This design was run with modified .lib files in place of the original ASAP7 PDK's. Gate delays, capacitances and power were changed (see the excerpt below), so these are not the results of the original ASAP7. The PDK's .lef, .gds and wire RC files are unchanged.

===== src/rtl/sgpio_initiator_pkg.sv =====
// sgpio_initiator_pkg: shared SGPIO frame constants and initiator FSM state type
package sgpio_initiator_pkg;
    localparam int SGPIO_BITS_PER_DRV = 3;
    localparam int OFS_ACT = 0;
    localparam int OFS_LOC = 1;
    localparam int OFS_FAIL = 2;
    localparam int SGPIO_VENDOR_BITS = 4;
    typedef enum logic {IDLE, RUN} state_t;
endpackage


===== src/rtl/sgpio_initiator_if.sv =====
// sgpio_initiator_if: drive-status inputs, SGPIO pins and received-frame outputs of the initiator
interface sgpio_initiator_if #(parameter int NUM_DRV = 36);
    import sgpio_initiator_pkg::*;
    logic EN;
    logic [NUM_DRV-1:0] ACT, LOC, FAIL;
    logic SCLK_O, SLOAD_O, SDOUT_O, SDIN_I;
    logic [SGPIO_BITS_PER_DRV*NUM_DRV-1:0] IN_DATA;
    logic IN_VALID, FRAME_ST;
    modport master(input EN, ACT, LOC, FAIL, SDIN_I,
                   output SCLK_O, SLOAD_O, SDOUT_O, IN_DATA, IN_VALID, FRAME_ST);
    modport slave(output EN, ACT, LOC, FAIL, SDIN_I,
                  input SCLK_O, SLOAD_O, SDOUT_O, IN_DATA, IN_VALID, FRAME_ST);
endinterface


===== src/rtl/sgpio_initiator_clk_gen.sv =====
// sgpio_initiator_clk_gen: SCLK half-period counter with fall/sample strobes, parked high while idle
module sgpio_initiator_clk_gen #(
    parameter int CLK_DIV = 125
) (
    input  logic clk,
    input  logic rst,
    input  logic idle,
    input  logic start,
    input  logic stop,
    output logic sclk_o,
    output logic fall_tick,
    output logic sample_tick
);
    localparam int CW = $clog2(CLK_DIV);
    logic [CW-1:0] cnt;
    logic last, rise_tick;
    assign last = cnt == CW'(CLK_DIV - 1);
    assign rise_tick = !idle && !sclk_o && last;
    assign sample_tick = !idle && sclk_o && last;
    // a stop at the end of the high phase leaves SCLK high instead of falling
    assign fall_tick = start || (sample_tick && !stop);
    always_ff @(posedge clk) begin
        if (rst || (idle && !start)) begin
            cnt <= '0;
            sclk_o <= 1'b1;
        end else begin
            cnt <= (fall_tick || rise_tick || sample_tick) ? '0 : cnt + 1'b1;
            sclk_o <= !fall_tick && (rise_tick || sclk_o);
        end
    end
endmodule


===== src/rtl/sgpio_initiator.sv =====
// sgpio_initiator: serialises per-drive ACT/LOC/FAIL onto SGPIO and deserialises the returning SDIN frame
module sgpio_initiator
    import sgpio_initiator_pkg::*;
#(
    parameter int NUM_DRV = 36,
    parameter int CLK_DIV = 125,
    parameter logic [SGPIO_VENDOR_BITS-1:0] VENDOR_L = '0
) (
    input logic SYSCLK,
    input logic RESET,
    sgpio_initiator_if.master bus
);
    localparam int F = SGPIO_BITS_PER_DRV * NUM_DRV;
    localparam int BW = $clog2(F);
    localparam logic [F-1:0] SLOAD_PAT = F'({VENDOR_L, 1'b1});
    state_t state, state_nx;
    logic [BW-1:0] bitc, bit_nx;
    logic [F-1:0] live, shadow, rx;
    logic [1:0] sync;
    logic start, last_bit, stop, fall_tick, sample_tick, new_frame;
    for (genvar i = 0; i < NUM_DRV; i++) begin : g_map
        assign live[SGPIO_BITS_PER_DRV*i+OFS_ACT] = bus.ACT[i];
        assign live[SGPIO_BITS_PER_DRV*i+OFS_LOC] = bus.LOC[i];
        assign live[SGPIO_BITS_PER_DRV*i+OFS_FAIL] = bus.FAIL[i];
    end
    assign start = state == IDLE && bus.EN;
    assign last_bit = bitc == BW'(F - 1);
    assign stop = last_bit && !bus.EN;
    assign new_frame = fall_tick && (state == IDLE || last_bit);
    sgpio_initiator_clk_gen #(.CLK_DIV(CLK_DIV)) u_clk_gen (
        .clk(SYSCLK),
        .rst(RESET),
        .idle(state == IDLE),
        .start(start),
        .stop(stop),
        .sclk_o(bus.SCLK_O),
        .fall_tick(fall_tick),
        .sample_tick(sample_tick)
    );
    always_comb begin
        state_nx = start ? RUN : (sample_tick && stop) ? IDLE : state;
        bit_nx = new_frame ? '0 : bitc + 1'b1;
    end
    always_ff @(posedge SYSCLK) begin
        if (RESET) state <= IDLE;
        else state <= state_nx;
    end
    always_ff @(posedge SYSCLK) begin
        if (RESET) begin
            bitc <= '0;
            shadow <= '0;
            rx <= '0;
            sync <= '0;
            bus.SLOAD_O <= 1'b0;
            bus.SDOUT_O <= 1'b0;
            bus.IN_DATA <= '0;
            bus.IN_VALID <= 1'b0;
            bus.FRAME_ST <= 1'b0;
        end else begin
            sync <= {sync[0], bus.SDIN_I};
            bus.FRAME_ST <= new_frame;
            bus.IN_VALID <= sample_tick && last_bit;
            if (new_frame) shadow <= live;
            // the shadow loads on this same edge, so bit 0 of a new frame comes from the live inputs
            if (fall_tick) begin
                bitc <= bit_nx;
                bus.SDOUT_O <= new_frame ? live[0] : shadow[bit_nx];
                bus.SLOAD_O <= SLOAD_PAT[bit_nx];
            end else if (sample_tick && stop) begin
                bitc <= '0;
                bus.SDOUT_O <= 1'b0;
                bus.SLOAD_O <= 1'b0;
            end
            if (sample_tick) rx[bitc] <= sync[1];
            if (sample_tick && last_bit) bus.IN_DATA <= {sync[1], rx[F-2:0]};
        end
    end
endmodule


===== src/flat_wrapper.sv =====
// flat-port wrapper written by rule: the top's interface ports become plain ports
module sgpio_initiator_flat import sgpio_initiator_pkg::*;
#(
    parameter int NUM_DRV = 36,
    parameter int CLK_DIV = 125,
    parameter logic [SGPIO_VENDOR_BITS-1:0] VENDOR_L = '0
)
  (SYSCLK, RESET, bus_EN, bus_ACT, bus_LOC, bus_FAIL, bus_SDIN_I, bus_SCLK_O, bus_SLOAD_O, bus_SDOUT_O, bus_IN_DATA, bus_IN_VALID, bus_FRAME_ST);
  sgpio_initiator_if #(.NUM_DRV(NUM_DRV)) bus_i ();
  input logic SYSCLK;
  input logic RESET;
  input wire logic [$bits(bus_i.EN)-1:0] bus_EN;
  input wire logic [$bits(bus_i.ACT)-1:0] bus_ACT;
  input wire logic [$bits(bus_i.LOC)-1:0] bus_LOC;
  input wire logic [$bits(bus_i.FAIL)-1:0] bus_FAIL;
  input wire logic [$bits(bus_i.SDIN_I)-1:0] bus_SDIN_I;
  output wire logic [$bits(bus_i.SCLK_O)-1:0] bus_SCLK_O;
  output wire logic [$bits(bus_i.SLOAD_O)-1:0] bus_SLOAD_O;
  output wire logic [$bits(bus_i.SDOUT_O)-1:0] bus_SDOUT_O;
  output wire logic [$bits(bus_i.IN_DATA)-1:0] bus_IN_DATA;
  output wire logic [$bits(bus_i.IN_VALID)-1:0] bus_IN_VALID;
  output wire logic [$bits(bus_i.FRAME_ST)-1:0] bus_FRAME_ST;
  assign bus_i.EN = bus_EN;
  assign bus_i.ACT = bus_ACT;
  assign bus_i.LOC = bus_LOC;
  assign bus_i.FAIL = bus_FAIL;
  assign bus_i.SDIN_I = bus_SDIN_I;
  assign bus_SCLK_O = bus_i.SCLK_O;
  assign bus_SLOAD_O = bus_i.SLOAD_O;
  assign bus_SDOUT_O = bus_i.SDOUT_O;
  assign bus_IN_DATA = bus_i.IN_DATA;
  assign bus_IN_VALID = bus_i.IN_VALID;
  assign bus_FRAME_ST = bus_i.FRAME_ST;
  sgpio_initiator #(.NUM_DRV(NUM_DRV), .CLK_DIV(CLK_DIV), .VENDOR_L(VENDOR_L)) u_core (.SYSCLK(SYSCLK), .RESET(RESET), .bus(bus_i));
endmodule

===== config.mk =====
export PLATFORM = asap7
export DESIGN_NAME = sgpio_initiator_flat
export DESIGN_NICKNAME = d
export VERILOG_FILES = /design/src/rtl/sgpio_initiator_pkg.sv /design/src/rtl/sgpio_initiator_if.sv /design/src/rtl/sgpio_initiator_clk_gen.sv /design/src/rtl/sgpio_initiator.sv /design/src/flat_wrapper.sv
export SDC_FILE = /design/constraint.sdc
export NUM_CORES = 1
export LEC_CHECK = 0
export BC_NLDM_LIB_FILES = /design/modified/asap7sc7p5t_AO_RVT_FF_nldm_211120.lib /design/modified/asap7sc7p5t_INVBUF_RVT_FF_nldm_220122.lib /design/modified/asap7sc7p5t_OA_RVT_FF_nldm_211120.lib /design/modified/asap7sc7p5t_SIMPLE_RVT_FF_nldm_211120.lib /design/modified/asap7sc7p5t_SEQ_RVT_FF_nldm_220123.lib
export BUFFER_PORTS_ARGS = -buffer_cell BUFx4_ASAP7_75t_R
export CAP_MARGIN = 20
export CELL_PAD_IN_SITES_DETAIL_PLACEMENT = 0
export CELL_PAD_IN_SITES_GLOBAL_PLACEMENT = 1
export CORE_MARGIN = 0.75
export CORE_UTILIZATION = 47
export CORNER = BC
export DETAILED_ROUTE_END_ITERATION = 16
export PLACE_DENSITY_LB_ADDON = 0.2
export SYNTH_ARGS = -nofsm -noshare
export SYNTH_HDL_FRONTEND = slang
export SYNTH_HIERARCHICAL = 1
export SYNTH_MINIMUM_KEEP_SIZE = 0
export SYNTH_SLANG_ARGS = --single-unit

===== constraint.sdc =====
# times in ps, capacitances in fF
create_clock -name SYSCLK -period 560 [get_ports SYSCLK]
set_input_delay 56 -clock SYSCLK [delete_from_list [all_inputs] [get_ports SYSCLK]]
set_output_delay 56 -clock SYSCLK [all_outputs]
set_load 3 [all_outputs]

===== asap7_excerpts/config.mk =====
# Excerpt of asap7/config.mk
# The design's config.mk overrides what is set with ?=.
export DONT_USE_CELLS          = *x1p*_ASAP7* *xp*_ASAP7*
export DONT_USE_CELLS          += SDF* ICG*
export MIN_ROUTING_LAYER       ?= M2
export MIN_CLK_ROUTING_LAYER   ?= M4
export MAX_ROUTING_LAYER       ?= M7

===== asap7_excerpts/tech.lef =====
# Excerpt of asap7/lef/asap7_tech_1x_201209.lef
LAYER M2
  TYPE ROUTING ;
  DIRECTION HORIZONTAL ;
  WIDTH 0.018 ;
  PITCH 0.045 0.036 ;
END M2
LAYER M3
  TYPE ROUTING ;
  DIRECTION VERTICAL ;
  PITCH 0.036 ;
  WIDTH 0.018 ;
END M3
LAYER M4
  TYPE ROUTING ;
  DIRECTION HORIZONTAL ;
  PITCH 0.048 ;
  WIDTH 0.024 ;
END M4
LAYER M5
  TYPE ROUTING ;
  DIRECTION VERTICAL ;
  PITCH 0.048 ;
  WIDTH 0.024 ;
END M5
LAYER M6
  TYPE ROUTING ;
  DIRECTION HORIZONTAL ;
  PITCH 0.064 ;
  WIDTH 0.032 ;
END M6
LAYER M7
  TYPE ROUTING ;
  DIRECTION VERTICAL ;
  PITCH 0.064 ;
  WIDTH 0.032 ;
  TYPE ROUTING ;
  DIRECTION VERTICAL ;
END M7
# Excerpt of asap7/lef/asap7sc7p5t_28_R_1x_220121a.lef
SITE asap7sc7p5t
  CLASS CORE ;
  SIZE 0.054 BY 0.270 ;
END asap7sc7p5t

===== asap7_excerpts/setRC.tcl =====
# Excerpt of asap7/setRC.tcl
# kohm/um and fF/um, for estimates until the routed wires are extracted.
set_layer_rc -layer M2 -resistance 4.62311E-02 -capacitance 1.84542E-01
set_layer_rc -layer M3 -resistance 3.63251E-02 -capacitance 1.53955E-01
set_layer_rc -layer M4 -resistance 2.03083E-02 -capacitance 1.89434E-01
set_layer_rc -layer M5 -resistance 1.93005E-02 -capacitance 1.71593E-01
set_layer_rc -layer M6 -resistance 1.18619E-02 -capacitance 1.76146E-01
set_layer_rc -layer M7 -resistance 1.25311E-02 -capacitance 1.47030E-01
set_wire_rc -signal -resistance 3.23151E-02 -capacitance 1.73323E-01
set_wire_rc -clock -resistance 5.13971E-02 -capacitance 1.44549E-01

===== asap7_excerpts/modified/cells.lib =====
/* Modified .lib (not the original ASAP7 values) */
/* An excerpt, not the whole library; the values are the modified ones that the flow read. Cells:
   for some kinds of gate, the type with the most instances after synthesis of run 1. Some cells of
   the worst setup path after synthesis of run 1 are included. Some of that path's arcs have their
   delay table, with only the index points near the path's slews and loads. Where several tables fit
   an arc's edges, the slowest sets its delay; tables that set no delay on this path are left out.
   The other tables are samples, cut to their first index points. Units and nominal conditions, the
   same in each file, are given once. Other cells, attributes and tables are omitted. */
/* /design/modified/asap7sc7p5t_AO_RVT_FF_nldm_211120.lib (modified) */
library (asap7sc7p5t_AO_RVT_FF_nldm_211120) {
  delay_model : table_lookup;
  capacitive_load_unit (1,ff);
  leakage_power_unit : "1pW";
  time_unit : "1ps";
  voltage_unit : "1V";
  input_threshold_pct_fall : 50;
  input_threshold_pct_rise : 50;
  nom_voltage : 0.77;
  output_threshold_pct_fall : 50;
  output_threshold_pct_rise : 50;
  slew_lower_threshold_pct_fall : 10;
  slew_lower_threshold_pct_rise : 10;
  slew_upper_threshold_pct_fall : 90;
  slew_upper_threshold_pct_rise : 90;
  lu_table_template (delay_template_7x7_x1) {
    variable_1 : input_net_transition;
    variable_2 : total_output_net_capacitance;
  }
  cell (AO32x1_ASAP7_75t_R) {
    area : 0.11664;
    pin (Y) {
      direction : output;
      function : "(A1 * A2 * A3) + (B1 * B2)";
      timing () {
        related_pin : "A1";
        timing_sense : positive_unate;
        timing_type : combinational;
        when : "(A2 * A3 * B1 * !B2)";
        cell_fall (delay_template_7x7_x1) {
          index_1 ("5, 10, 20");
          index_2 ("0.72, 1.44, 2.88");
          values ( \
            "14.104, 15.8916, 18.8862", \
            "14.8897, 16.6649, 19.673", \
            "16.4831, 18.2661, 21.2649" \
          );
        }
      }
    }
    pin (A1) {
      direction : input;
      capacitance : 0.656001;
      rise_capacitance : 0.650219;
      fall_capacitance : 0.656001;
    }
    pin (A2) {
      direction : input;
      capacitance : 0.55429;
      rise_capacitance : 0.55429;
      fall_capacitance : 0.550338;
    }
    pin (A3) {
      direction : input;
      capacitance : 0.610589;
      rise_capacitance : 0.610589;
      fall_capacitance : 0.606322;
    }
    pin (B1) {
      direction : input;
      capacitance : 0.573373;
      rise_capacitance : 0.572488;
      fall_capacitance : 0.573373;
    }
    pin (B2) {
      direction : input;
      capacitance : 0.522845;
      rise_capacitance : 0.522845;
      fall_capacitance : 0.516787;
    }
  }
  cell (AOI21x1_ASAP7_75t_R) {
    area : 0.11664;
    leakage_power () {
      value : 178.552;
    }
    pin (Y) {
      direction : output;
      function : "(!A1 * !B) + (!A2 * !B)";
    }
    pin (A1) {
      direction : input;
      capacitance : 1.46295;
      rise_capacitance : 1.44347;
      fall_capacitance : 1.46295;
    }
    pin (A2) {
      direction : input;
      capacitance : 1.28593;
      rise_capacitance : 1.28483;
      fall_capacitance : 1.28593;
    }
    pin (B) {
      direction : input;
      capacitance : 1.46511;
      rise_capacitance : 1.46511;
      fall_capacitance : 1.46217;
    }
  }
}
/* /design/modified/asap7sc7p5t_INVBUF_RVT_FF_nldm_220122.lib (modified) */
library (asap7sc7p5t_INVBUF_RVT_FF_nldm_211120) {
  lu_table_template (delay_template_7x7_x1) {
    variable_1 : input_net_transition;
    variable_2 : total_output_net_capacitance;
  }
  cell (BUFx2_ASAP7_75t_R) {
    area : 0.0729;
    leakage_power () {
      value : 106.114;
    }
    pin (Y) {
      direction : output;
      function : "A";
      timing () {
        related_pin : "A";
        timing_sense : positive_unate;
        timing_type : combinational;
        cell_rise (delay_template_7x7_x1) {
          index_1 ("10, 20, 40, 80");
          index_2 ("5.76, 11.52");
          values ( \
            "15.5891, 21.4081", \
            "17.62, 23.4382", \
            "20.468, 26.3417", \
            "24.2281, 30.0583" \
          );
        }
      }
    }
    pin (A) {
      direction : input;
      capacitance : 0.652057;
      rise_capacitance : 0.652057;
      fall_capacitance : 0.651678;
    }
  }
  cell (INVx1_ASAP7_75t_R) {
    area : 0.04374;
    leakage_power () {
      value : 38.4871;
    }
    pin (Y) {
      direction : output;
      function : "!A";
      timing () {
        related_pin : "A";
        timing_sense : negative_unate;
        timing_type : combinational;
        cell_rise (delay_template_7x7_x1) {
          index_1 ("5, 10");
          index_2 ("0.72, 1.44");
          values ( \
            "4.22141, 5.82654", \
            "5.42272, 7.19338" \
          );
        }
      }
    }
    pin (A) {
      direction : input;
      capacitance : 0.711065;
      rise_capacitance : 0.711025;
      fall_capacitance : 0.711065;
    }
  }
}
/* /design/modified/asap7sc7p5t_OA_RVT_FF_nldm_211120.lib (modified) */
library (asap7sc7p5t_OA_RVT_FF_nldm_211120) {
  lu_table_template (delay_template_7x7_x1) {
    variable_1 : input_net_transition;
    variable_2 : total_output_net_capacitance;
  }
  power_lut_template (power_template_7x7_x1) {
    variable_1 : input_transition_time;
    variable_2 : total_output_net_capacitance;
  }
  cell (OA211x2_ASAP7_75t_R) {
    area : 0.11664;
    leakage_power () {
      value : 143.93;
    }
    pin (Y) {
      direction : output;
      function : "(A1 * B * C) + (A2 * B * C)";
      internal_power () {
        related_pin : "C";
        when : "(!A1 * A2 * B)";
        rise_power (power_template_7x7_x1) {
          index_1 ("5, 10, 20");
          index_2 ("1.44, 2.88, 5.76");
          values ( \
            "0.237034, 0.24323, 0.252767", \
            "0.234835, 0.240822, 0.250442", \
            "0.232107, 0.237165, 0.240115" \
          );
        }
      }
    }
    pin (A1) {
      direction : input;
      capacitance : 0.763044;
      rise_capacitance : 0.756661;
      fall_capacitance : 0.763044;
    }
    pin (A2) {
      direction : input;
      capacitance : 0.804291;
      rise_capacitance : 0.803794;
      fall_capacitance : 0.804291;
    }
    pin (B) {
      direction : input;
      capacitance : 0.616194;
      rise_capacitance : 0.616194;
      fall_capacitance : 0.60671;
    }
    pin (C) {
      direction : input;
      capacitance : 0.630638;
      rise_capacitance : 0.630638;
      fall_capacitance : 0.61919;
    }
  }
  cell (OA21x2_ASAP7_75t_R) {
    area : 0.10206;
    pin (Y) {
      direction : output;
      function : "(A1 * B) + (A2 * B)";
      timing () {
        related_pin : "A1";
        timing_sense : positive_unate;
        timing_type : combinational;
        cell_fall (delay_template_7x7_x1) {
          index_1 ("5, 10, 20, 40");
          index_2 ("1.44, 2.88, 5.76");
          values ( \
            "21.4059, 24.5377, 29.7266", \
            "22.7501, 25.8755, 31.0673", \
            "25.5209, 28.6366, 33.7906", \
            "29.9009, 33.1178, 38.4344" \
          );
        }
      }
    }
    pin (A1) {
      direction : input;
      capacitance : 0.871883;
      rise_capacitance : 0.860269;
      fall_capacitance : 0.871883;
    }
    pin (A2) {
      direction : input;
      capacitance : 0.914371;
      rise_capacitance : 0.914371;
      fall_capacitance : 0.914274;
    }
    pin (B) {
      direction : input;
      capacitance : 0.897213;
      rise_capacitance : 0.897213;
      fall_capacitance : 0.887245;
    }
  }
}
/* /design/modified/asap7sc7p5t_SIMPLE_RVT_FF_nldm_211120.lib (modified) */
library (asap7sc7p5t_SIMPLE_RVT_FF_nldm_250407) {
  lu_table_template (delay_template_7x7) {
    variable_1 : input_net_transition;
    variable_2 : total_output_net_capacitance;
  }
  power_lut_template (power_template_7x7) {
    variable_1 : input_transition_time;
    variable_2 : total_output_net_capacitance;
  }
  cell (AND3x1_ASAP7_75t_R) {
    area : 0.08748;
    cell_leakage_power : 88.3408;
    leakage_power () {
      value : 88.3408;
    }
    pin (Y) {
      direction : output;
      function : "(A * B * C)";
      timing () {
        related_pin : "C";
        timing_sense : positive_unate;
        timing_type : combinational;
        cell_fall (delay_template_7x7) {
          index_1 ("10, 20");
          index_2 ("5.76, 11.52");
          values ( \
            "21.8101, 33.3047", \
            "24.3377, 35.8402" \
          );
        }
      }
    }
    pin (A) {
      direction : input;
      capacitance : 0.855852;
      rise_capacitance : 0.854673;
      fall_capacitance : 0.855852;
    }
    pin (B) {
      direction : input;
      capacitance : 0.802306;
      rise_capacitance : 0.802306;
      fall_capacitance : 0.787672;
    }
    pin (C) {
      direction : input;
      capacitance : 0.845496;
      rise_capacitance : 0.845496;
      fall_capacitance : 0.829856;
    }
  }
  cell (NAND2x1_ASAP7_75t_R) {
    area : 0.08748;
    cell_leakage_power : 85.4367;
    leakage_power () {
      value : 85.4367;
    }
    pin (Y) {
      direction : output;
      function : "(!A) + (!B)";
      internal_power () {
        related_pin : "B";
        rise_power (power_template_7x7) {
          index_1 ("5, 10");
          index_2 ("0.72, 1.44, 2.88");
          values ( \
            "0.277121, 0.302983, 0.326646", \
            "0.252751, 0.275189, 0.301287" \
          );
        }
      }
    }
    pin (A) {
      direction : input;
      capacitance : 1.08977;
      rise_capacitance : 1.08977;
      fall_capacitance : 1.05576;
    }
    pin (B) {
      direction : input;
      capacitance : 1.09136;
      rise_capacitance : 1.08973;
      fall_capacitance : 1.09136;
    }
  }
  cell (NAND2x2_ASAP7_75t_R) {
    area : 0.1458;
    pin (Y) {
      direction : output;
      function : "(!A) + (!B)";
      timing () {
        related_pin : "B";
        timing_sense : negative_unate;
        timing_type : combinational;
        cell_rise (delay_template_7x7) {
          index_1 ("5, 10, 20");
          index_2 ("2.88, 5.76, 11.52");
          values ( \
            "7.59824, 11.1898, 18.151", \
            "9.03771, 12.6464, 19.654", \
            "11.6683, 15.6762, 22.707" \
          );
        }
      }
    }
    pin (A) {
      direction : input;
      capacitance : 2.12008;
      rise_capacitance : 2.12008;
      fall_capacitance : 2.05655;
    }
    pin (B) {
      direction : input;
      capacitance : 2.24398;
      rise_capacitance : 2.24013;
      fall_capacitance : 2.24398;
    }
  }
  cell (NOR2x1_ASAP7_75t_R) {
    area : 0.08748;
    cell_leakage_power : 83.4887;
    leakage_power () {
      value : 83.4887;
    }
    pin (Y) {
      direction : output;
      function : "(!A * !B)";
    }
    pin (A) {
      direction : input;
      capacitance : 1.44896;
      rise_capacitance : 1.40016;
      fall_capacitance : 1.44896;
    }
    pin (B) {
      direction : input;
      capacitance : 1.46857;
      rise_capacitance : 1.46857;
      fall_capacitance : 1.46597;
    }
  }
  cell (NOR3x1_ASAP7_75t_R) {
    area : 0.16038;
    pin (Y) {
      direction : output;
      function : "(!A * !B * !C)";
      timing () {
        related_pin : "A";
        timing_sense : negative_unate;
        timing_type : combinational;
        cell_fall (delay_template_7x7) {
          index_1 ("20, 40, 80");
          index_2 ("0.72, 1.44");
          values ( \
            "9.27008, 11.6204", \
            "11.684, 14.713", \
            "15.0216, 18.9302" \
          );
        }
      }
    }
    pin (A) {
      direction : input;
      capacitance : 1.90886;
      rise_capacitance : 1.90886;
      fall_capacitance : 1.90259;
    }
    pin (B) {
      direction : input;
      capacitance : 1.85733;
      rise_capacitance : 1.7918;
      fall_capacitance : 1.85733;
    }
    pin (C) {
      direction : input;
      capacitance : 1.80508;
      rise_capacitance : 1.73242;
      fall_capacitance : 1.80508;
    }
  }
  cell (OR3x1_ASAP7_75t_R) {
    area : 0.08748;
    cell_leakage_power : 168.183;
    leakage_power () {
      value : 168.183;
    }
    pin (Y) {
      direction : output;
      function : "(A) + (B) + (C)";
    }
    pin (A) {
      direction : input;
      capacitance : 0.653695;
      rise_capacitance : 0.653695;
      fall_capacitance : 0.652467;
    }
    pin (B) {
      direction : input;
      capacitance : 0.613187;
      rise_capacitance : 0.60146;
      fall_capacitance : 0.613187;
    }
    pin (C) {
      direction : input;
      capacitance : 0.646268;
      rise_capacitance : 0.633163;
      fall_capacitance : 0.646268;
    }
  }
  cell (OR4x1_ASAP7_75t_R) {
    area : 0.10206;
    pin (Y) {
      direction : output;
      function : "(A) + (B) + (C) + (D)";
      timing () {
        related_pin : "A";
        timing_sense : positive_unate;
        timing_type : combinational;
        cell_fall (delay_template_7x7) {
          index_1 ("10, 20, 40");
          index_2 ("0.72, 1.44, 2.88");
          values ( \
            "24.7965, 27.9344, 33.056", \
            "27.7446, 30.8673, 35.9836", \
            "33.061, 36.2937, 41.5021" \
          );
        }
      }
    }
    pin (A) {
      direction : input;
      capacitance : 0.65693;
      rise_capacitance : 0.65693;
      fall_capacitance : 0.65538;
    }
    pin (B) {
      direction : input;
      capacitance : 0.613645;
      rise_capacitance : 0.602144;
      fall_capacitance : 0.613645;
    }
    pin (C) {
      direction : input;
      capacitance : 0.612334;
      rise_capacitance : 0.599666;
      fall_capacitance : 0.612334;
    }
    pin (D) {
      direction : input;
      capacitance : 0.630443;
      rise_capacitance : 0.61667;
      fall_capacitance : 0.630443;
    }
  }
  cell (XNOR2x2_ASAP7_75t_R) {
    area : 0.16038;
    cell_leakage_power : 284.032;
    leakage_power () {
      value : 284.032;
    }
    pin (Y) {
      direction : output;
      function : "(A * B) + (!A * !B)";
      timing () {
        related_pin : "A";
        timing_sense : non_unate;
        timing_type : combinational;
        cell_rise (delay_template_7x7) {
          index_1 ("5, 10");
          index_2 ("1.44, 2.88");
          values ( \
            "28.2, 31.2837", \
            "29.7714, 32.8624" \
          );
        }
      }
    }
    pin (A) {
      direction : input;
      capacitance : 1.2554;
      rise_capacitance : 1.24796;
      fall_capacitance : 1.2554;
    }
    pin (B) {
      direction : input;
      capacitance : 1.17663;
      rise_capacitance : 1.17663;
      fall_capacitance : 1.06513;
    }
  }
}
/* /design/modified/asap7sc7p5t_SEQ_RVT_FF_nldm_220123.lib (modified) */
library (asap7sc7p5t_SEQ_RVT_FF_nldm_220123) {
  lu_table_template (delay_template_7x7) {
    variable_1 : input_net_transition;
    variable_2 : total_output_net_capacitance;
  }
  power_lut_template (passive_power_template_7x1) {
    variable_1 : input_transition_time;
  }
  cell (DFFHQNx1_ASAP7_75t_R) {
    area : 0.2916;
    leakage_power () {
      value : 287.833;
    }
    pin (QN) {
      direction : output;
      function : "IQN";
      timing () {
        related_pin : "CLK";
        timing_sense : non_unate;
        timing_type : rising_edge;
        cell_rise (delay_template_7x7) {
          index_1 ("5, 10, 20");
          index_2 ("0.72, 1.44, 2.88");
          values ( \
            "33.4174, 36.7153, 42.1076", \
            "34.9745, 38.2331, 43.6315", \
            "37.5128, 40.8128, 46.204" \
          );
        }
      }
    }
    pin (CLK) {
      direction : input;
      capacitance : 0.657733;
      rise_capacitance : 0.651986;
      fall_capacitance : 0.657733;
      internal_power () {
        when : "(!D * !QN)";
        fall_power (passive_power_template_7x1) {
          index_1 ("5, 10");
          values ( \
            "0.481759, 0.47787" \
          );
        }
      }
    }
    pin (D) {
      direction : input;
      capacitance : 0.782901;
      rise_capacitance : 0.782901;
      fall_capacitance : 0.780263;
    }
    ff (IQN,IQNN) {
      clocked_on : "CLK";
      next_state : "!D";
    }
  }
}

# results with the modified .lib
Use of the excerpt's cells after synthesis of run 1
{"lib_cell": "DFFHQNx1", "n": 345, "area_um2": 100.602}
{"lib_cell": "NAND2x1", "n": 257, "area_um2": 22.482}
{"lib_cell": "OA211x2", "n": 246, "area_um2": 28.693}
{"lib_cell": "BUFx2", "n": 157, "area_um2": 11.445}
{"lib_cell": "AND3x1", "n": 134, "area_um2": 11.722}
{"lib_cell": "INVx1", "n": 132, "area_um2": 5.774}
{"lib_cell": "OA21x2", "n": 114, "area_um2": 11.635}
{"lib_cell": "AOI21x1", "n": 97, "area_um2": 11.314}
{"lib_cell": "AO32x1", "n": 19, "area_um2": 2.216}
{"lib_cell": "OR3x1", "n": 15, "area_um2": 1.312}
{"lib_cell": "OR4x1", "n": 13, "area_um2": 1.327}
{"lib_cell": "NOR2x1", "n": 11, "area_um2": 0.962}
{"lib_cell": "XNOR2x2", "n": 3, "area_um2": 0.481}
{"lib_cell": "NOR3x1", "n": 1, "area_um2": 0.160}
{"lib_cell": "NAND2x2", "n": 1, "area_um2": 0.146}
{"lib_cell": "other types (21)", "n": 128, "area_um2": 14.463}
{"lib_cell": "all cells", "n": 1673, "area_um2": 224.736}

Cell delays on the worst setup path before layout of run 1
No wires, ideal clock.
{"block": "synth_path_start", "path_type": "reg2reg", "launch_clk_at_ps": 0.0}
{"lib_cell": "DFFHQNx1", "arc": "CLK->QN", "edge_in_out": "rise->rise", "input_transition_ps": 0.0, "load_fF": 2.58, "arc_delay_ps": 39.5, "out_arrival_ps": 39.5}
{"lib_cell": "BUFx2", "arc": "A->Y", "edge_in_out": "rise->rise", "input_transition_ps": 23.9, "load_fF": 8.35, "arc_delay_ps": 20.8, "out_arrival_ps": 60.3}
{"lib_cell": "BUFx2", "arc": "A->Y", "edge_in_out": "rise->rise", "input_transition_ps": 20.8, "load_fF": 7.87, "arc_delay_ps": 19.9, "out_arrival_ps": 80.1}
{"lib_cell": "BUFx2", "arc": "A->Y", "edge_in_out": "rise->rise", "input_transition_ps": 19.7, "load_fF": 7.95, "arc_delay_ps": 19.8, "out_arrival_ps": 99.9}
{"lib_cell": "NOR2x1", "arc": "A->Y", "edge_in_out": "rise->fall", "input_transition_ps": 19.9, "load_fF": 2.49, "arc_delay_ps": 14.7, "out_arrival_ps": 114.6}
{"lib_cell": "AND3x1", "arc": "C->Y", "edge_in_out": "fall->fall", "input_transition_ps": 17.6, "load_fF": 5.84, "arc_delay_ps": 23.9, "out_arrival_ps": 138.5}
{"lib_cell": "AND2x2", "arc": "B->Y", "edge_in_out": "fall->fall", "input_transition_ps": 26.3, "load_fF": 0.61, "arc_delay_ps": 16.3, "out_arrival_ps": 154.8}
{"lib_cell": "OR3x2", "arc": "B->Y", "edge_in_out": "fall->fall", "input_transition_ps": 5.0, "load_fF": 3.61, "arc_delay_ps": 30.5, "out_arrival_ps": 185.4}
{"lib_cell": "NAND2x2", "arc": "B->Y", "edge_in_out": "fall->rise", "input_transition_ps": 17.4, "load_fF": 3.21, "arc_delay_ps": 11.4, "out_arrival_ps": 196.8}
{"lib_cell": "BUFx2", "arc": "A->Y", "edge_in_out": "rise->rise", "input_transition_ps": 15.3, "load_fF": 9.34, "arc_delay_ps": 20.3, "out_arrival_ps": 217.1}
{"lib_cell": "AND5x1", "arc": "D->Y", "edge_in_out": "rise->rise", "input_transition_ps": 22.9, "load_fF": 2.56, "arc_delay_ps": 31.4, "out_arrival_ps": 248.4}
{"lib_cell": "NOR3x1", "arc": "A->Y", "edge_in_out": "rise->fall", "input_transition_ps": 20.0, "load_fF": 1.31, "arc_delay_ps": 11.2, "out_arrival_ps": 259.6}
{"lib_cell": "BUFx2", "arc": "A->Y", "edge_in_out": "fall->fall", "input_transition_ps": 16.4, "load_fF": 8.06, "arc_delay_ps": 19.3, "out_arrival_ps": 279.0}
{"lib_cell": "OR4x1", "arc": "A->Y", "edge_in_out": "fall->fall", "input_transition_ps": 17.2, "load_fF": 0.61, "arc_delay_ps": 26.4, "out_arrival_ps": 305.4}
{"lib_cell": "OA211x2", "arc": "B->Y", "edge_in_out": "fall->fall", "input_transition_ps": 10.2, "load_fF": 0.87, "arc_delay_ps": 32.8, "out_arrival_ps": 338.2}
{"lib_cell": "OA21x2", "arc": "A1->Y", "edge_in_out": "fall->fall", "input_transition_ps": 12.4, "load_fF": 0.65, "arc_delay_ps": 21.7, "out_arrival_ps": 359.9}
{"lib_cell": "OR3x1", "arc": "C->Y", "edge_in_out": "fall->fall", "input_transition_ps": 7.8, "load_fF": 0.66, "arc_delay_ps": 21.8, "out_arrival_ps": 381.7}
{"lib_cell": "AO32x1", "arc": "A1->Y", "edge_in_out": "fall->fall", "input_transition_ps": 9.0, "load_fF": 1.46, "arc_delay_ps": 16.6, "out_arrival_ps": 398.3}
{"lib_cell": "AOI21x1", "arc": "A1->Y", "edge_in_out": "fall->rise", "input_transition_ps": 9.1, "load_fF": 0.78, "arc_delay_ps": 5.9, "out_arrival_ps": 404.3}
{"block": "synth_path_end", "t_arrival_ps": 404.3, "required_ps": 544.8, "slack_ps": 140.5}

# results with the modified .lib
==> impl_metrics.json, run 1 <==
{
  "ys_types": 36,
  "hp-start": "bus_SDIN_I",
  "dr_total_vias": 15400,
  "status": "completed",
  "r2r-start": "u_core/bitc[6]$_SDFFE_PP0P_",
  "r2r_cells": 13,
  "regToRegEndpoint": "u_core/shadow[5]$_SDFFE_PP0P_",
  "syn_nets": 1785,
  "syn_inst": 1673,
  "power_mw": 1.47,
  "routed_wl_mm": 4.85,
  "cts_buffers": 18,
  "worstSetupEndpointType": "flop",
  "maxCapViolations": 0,
  "postSynthAreaPerCell_um2": 0.134,
  "drt_iter0_drc": 528,
  "fmax_mhz": 1920,
  "instances_no_fill": 1954,
  "n_antenna_cell": 0,
  "critPathMaxFanout": 113,
  "gr-total-overflow": 0,
  "leakagePower_nw": 264,
  "m4_length_um": 325,
  "rows": 80,
  "wl_m2_mm": 2.05,
  "syn_area_um2": 225,
  "ant_nets": 0,
  "dp_cells": 1924,
  "cts_root_buf": "BUFx8",
  "area_growth_pct": 11.5,
  "criticalPathCategory": "reg2reg",
  "cp.arrival_ps": 571,
  "hold_viol": 0,
  "seq_area_frac_synth_pct": 44.8,
  "drv_slew": 0,
  "io_buffers": 224,
  "rrSetupSlack_ps": 38,
  "detailed_place_hpwl_mm": 3.33,
  "final_area_um2": 251,
  "switchingPower_uw": 515,
  "cts_max_level": 1,
  "synth_warnings": 34,
  "grt_max_degree": 114,
  "final.setup.tns_ps": 0,
  "drtPass1Iterations": 4,
  "slew_headroom_pct": 21.1,
  "holdPathEnd": "u_core/sync[0]$_SDFF_PP0_",
  "worstPathRequired_ps": 609,
  "critPathLaunchType": "flop",
  "clock_skew_ps": 6.45,
  "clk_pin_slew_ps": 14,
  "layout_min_cycle_time_ps": 522,
  "tightestPinTransition_ps": 252,
  "placed_cell_area_um2": 244,
  "swShare_pct": 35.1,
  "hold_ws_ps": 15.2,
  "track_usage_pct": 10.3,
  "cts_setup_buffers": 0,
  "drive_gt1_share_pct": 39.3,
  "clkSinkCount": 345,
  "routedWlPerCell_um": 2.48,
  "p_seq_share_pct": 45.0,
  "setup_viol": 0,
  "hold_depth": 2,
  "rsz0062_at_grt": "no",
  "vias_per_cell": 7.86,
  "die_y_um": 23.4,
  "hold_class": "in2reg",
  "final_net_count": 1896,
  "synth_seq_cells": 345,
  "final_common_cell": "DFFHQNx1",
  "initial_core_util_pct": 47.7,
  "die_area_um2": 546,
  "p_int_uw": 951,
  "wl_m3_mm": 2.34,
  "clk_latency_ps": 53,
  "drc": 0,
  "power_density_nw_per_um2": 5850,
  "io_pins": 225,
  "grt_pass1_wl_mm": 7.29,
  "vdd_drop_max_v": 0.00477,
  "clkPwrFrac_pct": 40.8,
  "combinationalPowerShare_pct": 14.2,
  "chipWidth_um": 23.4,
  "layout_common_cells": "DFFHQNx1, NAND2x1, OA211x2",
  "finalCritPeriodShare_pct": 93.2,
  "grt_pass1_vias": 13500,
  "ctsLongestPathBuffers": 3,
  "cts_tree": "built",
  "cts_resized": 0,
  "gp_congestion": 0.577,
  "cts_hold_buf": 0,
  "fp.coreArea_um2": 471
}
[metrics by stage]
stage                     setup slack (ps)  util (%)
after CTS                             77.0      53.2
after floorplan                        141         -
final                                 38.2      53.2
after global routing                  40.1      53.2
after detailed placement              70.4      51.8
after global placement                81.4      51.5
[layout make-up]
cell class                      instances  area, um2
Fill cell                            2435        221
Multi-Input combinational cell       1037        107
Sequential cell                       345        101
Timing Repair Buffer                  250       26.4
Clock buffer                           21       5.86
Inverter                              132       5.82
Tap cell                              160       4.67
Clock inverter                          9      0.671
[cell usage after synthesis]
cell        n  share of area, %
DFFHQNx1  345                45
NAND2x1   257                10
OA211x2   246                13
BUFx2     157               5.1
AND3x1    134               5.2
INVx1     132               2.6
OA21x2    114               5.2
AOI21x1    97               5.0
AO21x1     29               1.1
AND2x2     26               1.0
AO32x1     19              0.99
OR3x1      15              0.58
AND4x1     13              0.59
OA22x2     13              0.84
OR4x1      13              0.59
NOR2x1     11              0.43
AO221x1     9              0.58
OR2x2       8              0.31
AO22x1      4              0.23
OAI22x1     4              0.26
OA222x2     3              0.23
OAI21x1     3              0.16
XNOR2x2     3              0.21
AOI211x1    2              0.16
BUFx6f      2              0.13
OR3x2       2             0.091
OR3x4       2              0.12
XOR2x2      2              0.14
AND5x1      1             0.052
AO211x2     1              0.10
AO31x2      1              0.10
NAND2x2     1             0.065
NOR3x1      1             0.071
OR5x1       1             0.052
OR5x2       1             0.058
XNOR2x1     1             0.078
[registers in the layout (all words and copies together) (netlist names), 2 cells and up]
register	count
u_core/bus.IN_DATA	108
u_core/shadow	108
u_core/rx	107
u_core/bitc	7
u_core/u_clk_gen/cnt	7
u_core/sync	2
[power by group through the flow]
stage               sequential (mW)  clock [mW]  combinational, mW
floorplan                     0.673           0              0.169
global placement              0.680           0              0.201
detailed placement            0.680           0              0.204
CTS                           0.662       0.605              0.204
global route                  0.661       0.630              0.215
finish                        0.660       0.598              0.208
[kinds of logic (layout without fill, tap and decap cells)]
family | Yosys count | in the layout | share of synthesized area [%]
and+or+nand+nor | 486 | 486 | 19.2
buffers and inverters | 291 | 412 | 7.79
DFF | 345 | 345 | 44.8
xor gates and xnor gates | 6 | 6 | 0.435
AOI/OAI and AO/OA | 545 | 545 | 27.8
[worst max path at each step]
stage                     slack, ps  cells after the start                         endpoint                         from
after floorplan                 141                     18  u_core/bus.SDOUT_O$_SDFFE_PP0P_  u_core/bitc[0]$_SDFFE_PP0P_
after global placement           81                     13   u_core/shadow[36]$_SDFFE_PP0P_  u_core/bitc[6]$_SDFFE_PP0P_
after detailed placement         70                     13   u_core/shadow[36]$_SDFFE_PP0P_  u_core/bitc[6]$_SDFFE_PP0P_
after CTS                        77                     14   u_core/shadow[25]$_SDFFE_PP0P_  u_core/bitc[6]$_SDFFE_PP0P_
after global routing             40                     14   u_core/shadow[25]$_SDFFE_PP0P_  u_core/bitc[6]$_SDFFE_PP0P_
final                            38                     13    u_core/shadow[5]$_SDFFE_PP0P_  u_core/bitc[6]$_SDFFE_PP0P_
[routing by layer]
| metal | up-vias | GRT usage [%] | part of all wire [%] |
|---|---|---|---|
| M7 | - | 0 | 0 |
| M3 | 712 | 20.8 | 48 |
| M6 | 0 | 0 | 0 |
| M4 | 139 | 2.08 | 6.7 |
| M5 | 2 | 1.95 | 2.8 |
| M2 | 8445 | 25.5 | 42 |
| M1 | 6053 | - | - |
[worst max-delay path, cell delays in order (launching register included)]
cell	delay [ps]
DFFHQNx1	36
BUFx3	18
NOR2x1	18
AND3x1	28
AND3x1	29
AND2x2	18
OR3x2	31
NAND2x2	23
INVx1	44
OR3x1	39
OA21x2	32
BUFx6f	17
BUFx3	52
OA211x2	54
(Power assumes the default switching activity.)
==> run 2: changes to the inputs <==
CORE_UTILIZATION = 42   (was 47)
clock period = 430 ps   (was 560 ps; I/O delays follow)
# results with the modified .lib
==> run 2 against run 1 <==
Sequential share of layout area decreased by 0.34 points. Fmax increased by 22%. Clock skew about the same. Critical path depth decreased by 3. Critical path type unchanged. Critical endpoint is now u_core/shadow[77]$_SDFFE_PP0P_. Largest power group unchanged.
==> impl_metrics.json, run 2 (same netlist as run 1, synthesis figures left out) <==
{
  "worstPathRequired_ps": 477,
  "track_usage_pct": 9.35,
  "clk_pin_slew_ps": 12,
  "critPathTopFamily": "simple AND/OR/NAND/NOR gates",
  "layout_common_cells": "DFFHQNx1, NAND2x1, OA211x2",
  "fp.coreArea_um2": 530,
  "status": "completed",
  "cts_resized": 0,
  "hold_class": "in2reg",
  "critPathMaxFanout": 145,
  "worstSetupEndpointType": "flop",
  "slew_headroom_pct": 34.8,
  "ctsLongestPathBuffers": 3,
  "critPathLaunchType": "flop",
  "setup_viol": 0,
  "placed_cell_area_um2": 245,
  "max_stage_delay_ps": 65,
  "finalCritPeriodShare_pct": 99.3,
  "n_antenna_cell": 0,
  "criticalPathCategory": "reg2reg",
  "rrSetupSlack_ps": 3,
  "cts_buffers": 19,
  "final_common_cell": "DFFHQNx1",
  "cp.buffers_inverters": 3,
  "drv_slew": 0,
  "m2_usage_pct": 23.1,
  "globalRoutem3Util_pct": 18.4,
  "drive_gt1_share_pct": 39.8,
  "p_seq_share_pct": 44.4,
  "cp.arrival_ps": 474,
  "clk_latency_ps": 51,
  "r2r-start": "u_core/u_clk_gen/cnt[2]$_SDFF_PP0_",
  "reg.largest.list": "u_core/bus.IN_DATA (108), u_core/shadow (108), u_core/rx (107)",
  "crit_top_cell": "BUFx24",
  "cts_hold_buf": 1,
  "fin_util_pct": 47.7,
  "cts_tree": "built",
  "grt_pass1_wl_mm": 7.43,
  "path_cells": "OR4x1, OR5x2, OR3x2, NAND2x2, INVx1, OR3x1, OA21x2, BUFx24, BUFx24, OA211x2",
  "regArea_um2": 101,
  "rows": 85,
  "vdd_drop_max_v": 0.00297,
  "setup_ws_ps": 3.22,
  "grt_pass1_vias": 13500,
  "clkPwrFrac_pct": 41.3,
  "dp_slack_ps": 13.2,
  "routed_wl_mm": 4.87,
  "fmax_mhz": 2340,
  "r2r_cells": 10,
  "final_area_um2": 253,
  "gr-total-overflow": 0,
  "clock_skew_ps": 6.41,
  "combinationalPowerShare_pct": 14.3,
  "initial_core_util_pct": 42.4,
  "multi_input_area_um2": 107,
  "swShare_pct": 34.9,
  "regToRegEndpoint": "u_core/shadow[77]$_SDFFE_PP0P_",
  "power_density_nw_per_um2": 7630,
  "clkSinkCount": 345,
  "hold_viol": 0,
  "layout_min_cycle_time_ps": 427,
  "final_net_count": 1910,
  "final.setup.tns_ps": 0,
  "switchingPower_uw": 674,
  "drc": 0,
  "maxCapViolations": 0,
  "die_area_um2": 607,
  "holdPathEnd": "u_core/bus.SDOUT_O$_SDFFE_PP0P_",
  "hold_depth": 3,
  "instances_no_fill": 1979,
  "vias_per_cell": 7.71,
  "die_y_um": 24.6,
  "ant_nets": 0,
  "cts_max_level": 1,
  "power_mw": 1.93,
  "dp_cells": 1944,
  "area_growth_pct": 12.5,
  "busiest_layer": "M2",
  "p_int_mw": 1.25,
  "detailed_place_hpwl_mm": 3.33,
  "hold_ws_ps": 10.5,
  "tightestPinTransition_ps": 209,
  "hp-start": "RESET",
  "grt_max_degree": 223,
  "n_fill_cell": 2627,
  "gp_congestion": 0.602,
  "io_buffers": 224,
  "routedWlPerCell_um": 2.46,
  "chipWidth_um": 24.6,
  "cts_setup_buffers": 0,
  "dr_total_vias": 15300,
  "drtPass1Iterations": 4,
  "drt_iter0_drc": 430,
  "cts_root_buf": "BUFx8",
  "cp_slowest_cell": "OA211x2",
  "io_pins": 225,
  "leakagePower_nw": 267,
  "rsz0062_at_grt": "no",
  "use_m4_pct": 2.12
}
-- run 2: cell type report --
cell class,count,area share [%]
Clock buffer,25,2.48
Clock inverter,7,0.225
Inverter,132,2.30
Multi-Input combinational cell,1037,42.2
Sequential cell,345,39.8
Tap cell,170,1.96
Timing Repair Buffer,263,11.0
-- run 2: worst min-delay path, stage by stage --
cell and delay, ps:
BUFx2 8, BUFx4 17, AOI21x1 5
-- run 2: worst max-delay path by stage --
stage | startpoint | to | cells past startpoint
floorplan | u_core/bitc[0]$_SDFFE_PP0P_ | u_core/bus.SDOUT_O$_SDFFE_PP0P_ | 18
global placement | u_core/u_clk_gen/cnt[2]$_SDFF_PP0_ | u_core/bus.SDOUT_O$_SDFFE_PP0P_ | 14
detailed placement | u_core/u_clk_gen/cnt[2]$_SDFF_PP0_ | u_core/bus.SDOUT_O$_SDFFE_PP0P_ | 14
CTS | u_core/u_clk_gen/cnt[2]$_SDFF_PP0_ | u_core/bus.SDOUT_O$_SDFFE_PP0P_ | 14
global route | u_core/u_clk_gen/cnt[2]$_SDFF_PP0_ | u_core/bus.SDOUT_O$_SDFFE_PP0P_ | 13
finish | u_core/u_clk_gen/cnt[2]$_SDFF_PP0_ | u_core/shadow[77]$_SDFFE_PP0P_ | 10
-- run 2: layer usage --
layer / part of all wire, % / routed length [um]
M2: 43 / 2100
M3: 47 / 2300
M4: 6.7 / 325
M5: 2.7 / 133
M6: 0 / 0
M7: 0 / 0
-- run 2: power groups by stage --
stage	Sequential, mW	Clock, mW	Combinational, mW
after global placement	0.882	0	0.270
final	0.857	0.796	0.275
after detailed placement	0.882	0	0.273
after CTS	0.858	0.808	0.273
after floorplan	0.877	0	0.220
after global routing	0.857	0.841	0.285
==> run 3: changes to the inputs <==
CORE_UTILIZATION = 40   (was 42)
# results with the modified .lib
==> run 3 against run 2 <==
The run now ends with setup timing unresolved. Final cell count rose by 0.76%. Worst hold slack better by 1.2 ps. Core utilization is 1.9 points lower. Register-to-register slack got worse by 9.5 ps. Via count is 1.1% higher. Total power is 1.4% higher. Clock skew increased by 0.34 ps. Combinational power about the same. Non-clock buffer count up 9. First-iteration DRC count increased by 13%. Design area increased by 0.52%. Sequential share of layout area fell by 0.21 points. Critical path type unchanged.
==> impl_metrics.json, run 3 (same netlist as run 1, synthesis figures left out) <==
{
  "gp_congestion": 0.578,
  "ctsLongestPathBuffers": 3,
  "n_antenna_cell": 0,
  "cts_root_buf": "BUFx8",
  "io_pins": 225,
  "hold_class": "in2reg",
  "ant_nets": 0,
  "critPathMaxFanout": 105,
  "final_common_cell": "DFFHQNx1",
  "violations": "setup timing",
  "drt_iter0_drc": 486,
  "clock_skew_ps": 6.75,
  "dr_total_vias": 15400,
  "rsz0062_at_grt": "no",
  "setup_ws_ps": -6.29,
  "hold_depth": 3,
  "layout_common_cells": "DFFHQNx1, NAND2x1, OA211x2",
  "clk_pin_slew_ps": 14,
  "cp.arrival_ps": 484,
  "maxCapViolations": 0,
  "drive_gt1_share_pct": 40.3,
  "r2r_cells": 10,
  "leakagePower_nw": 267,
  "instances_no_fill": 1994,
  "die_area_um2": 635,
  "track_usage_pct": 9.16,
  "rows": 87,
  "cts_tree": "built",
  "vdd_drop_max_v": 0.00306,
  "setup_viol": 21,
  "io_buffers": 224,
  "finalCritPeriodShare_pct": 101,
  "dp_cells": 1949,
  "tightestPinTransition_ps": 204,
  "slew_headroom_pct": 36.3,
  "gr-total-overflow": 0,
  "clkSinkCount": 345,
  "drtPass1Iterations": 4,
  "area_growth_pct": 13.1,
  "cts_buffers": 19,
  "initial_core_util_pct": 40.5,
  "clk_latency_ps": 55,
  "reg.largest.list": "u_core/bus.IN_DATA (108), u_core/shadow (108), u_core/rx (107)",
  "layout_min_cycle_time_ps": 436,
  "grt_pass1_wl_mm": 7.60,
  "routed_wl_mm": 5.02,
  "worstPathRequired_ps": 478,
  "wl_m3_mm": 2.44,
  "detailed_place_hpwl_mm": 3.44,
  "power_mw": 1.96,
  "power_density_nw_per_um2": 7700,
  "grt_max_degree": 106,
  "wl_m2_mm": 2.15,
  "vias_per_cell": 7.74,
  "routedWlPerCell_um": 2.52,
  "fp.coreArea_um2": 556,
  "grt_pass1_vias": 13800,
  "drv_slew": 0,
  "placed_cell_area_um2": 245,
  "m4_length_um": 299,
  "worstSetupEndpointType": "flop",
  "critPathLaunchType": "flop",
  "chipWidth_um": 25.2,
  "drc": 0,
  "hold_viol": 0,
  "criticalPathCategory": "reg2reg",
  "die_y_um": 25.2,
  "final_net_count": 1919,
  "final_area_um2": 254,
  "fmax_mhz": 2290,
  "status": "finished, violations left",
  "cts_max_level": 1
}
-- run 3: changes by cell type in the layout (fill, tap and decap cells not counted), moves of 2 or more --
cell / previous run / this run
BUFx3: 27 / 34
BUFx6f: 6 / 11
CKINVDCx5p33: 0 / 2
INVx5: 0 / 2
NAND2x2: 1 / 3
INVx4: 3 / 1
NAND2x1: 257 / 255
BUFx24: 3 / 0
BUFx4: 230 / 228
-- run 3: final cells by class --
| cell class | instances | area [um2] |
|---|---|---|
| Timing Repair Buffer | 272 | 27.9 |
| Sequential cell | 345 | 101 |
| Multi-Input combinational cell | 1037 | 107 |
| Clock inverter | 11 | 1.63 |
| Fill cell | 2734 | 302 |
| Inverter | 132 | 5.82 |
| Clock buffer | 23 | 6.07 |
| Tap cell | 174 | 5.07 |
-- run 3: through the flow --
stage	setup slack, ps	TNS (ps)	hold WS, ps	util (%)
floorplan	10.5	0	33.7	-
global placement	5.13	0	34.7	44.1
detailed placement	-0.792	-0.792	34.6	44.1
CTS	3.66	0	7.81	45.5
global route	13.9	0	7.88	45.7
finish	-6.29	-55.0	11.7	45.7
-- run 3: timing repair --
item / CTS / global route
setup buffers: 2 / 6
endpoints found under the setup margin: 1 / 64
hold buffers: 2 / 0
pin swaps: 1 / 7
gates resized for setup: 1 / 3
hold endpoints to repair: 2 / 0
gates cloned: 0 / 0
-- run 3: final timing paths --
kind | to | slack (ps) | start
max | u_core/shadow[5]$_SDFFE_PP0P_ | -6 | u_core/u_clk_gen/cnt[2]$_SDFF_PP0_
min | u_core/state$_SDFFE_PP0P_ | 12 | bus_EN
max reg2reg | u_core/shadow[5]$_SDFFE_PP0P_ | -6 | u_core/u_clk_gen/cnt[2]$_SDFF_PP0_
min reg2reg | u_core/sync[1]$_SDFF_PP0_ | 35 | u_core/sync[0]$_SDFF_PP0_
-- run 3: worst max-delay path, stage by stage (launching register included) --
cell      delay [ps]
DFFHQNx1          46
OR4x1             35
OR5x2             53
OR3x2             35
NAND2x2           16
INVx1             18
OR3x1             30
OA21x2            30
BUFx3             15
BUFx6f            15
OA211x2           70
-- run 3: power breakdown --
group / total [mW] / internal [mW] / switching (mW) / leakage (nW)
clock: 0.820 / 0.297 / 0.524 / 8.26
combinational: 0.278 / 0.130 / 0.148 / 151
sequential: 0.857 / 0.827 / 0.0298 / 108
-- run 3: metal layers --
metal  track usage [%]  vias up  share of wire (%)
M7                   0        -                  0
M1                   -     6101                  -
M2                22.3     8485                 43
M6                   0        0                  0
M3                18.4      699                 48
M5                1.67        0                2.7
M4                2.17      147                6.0
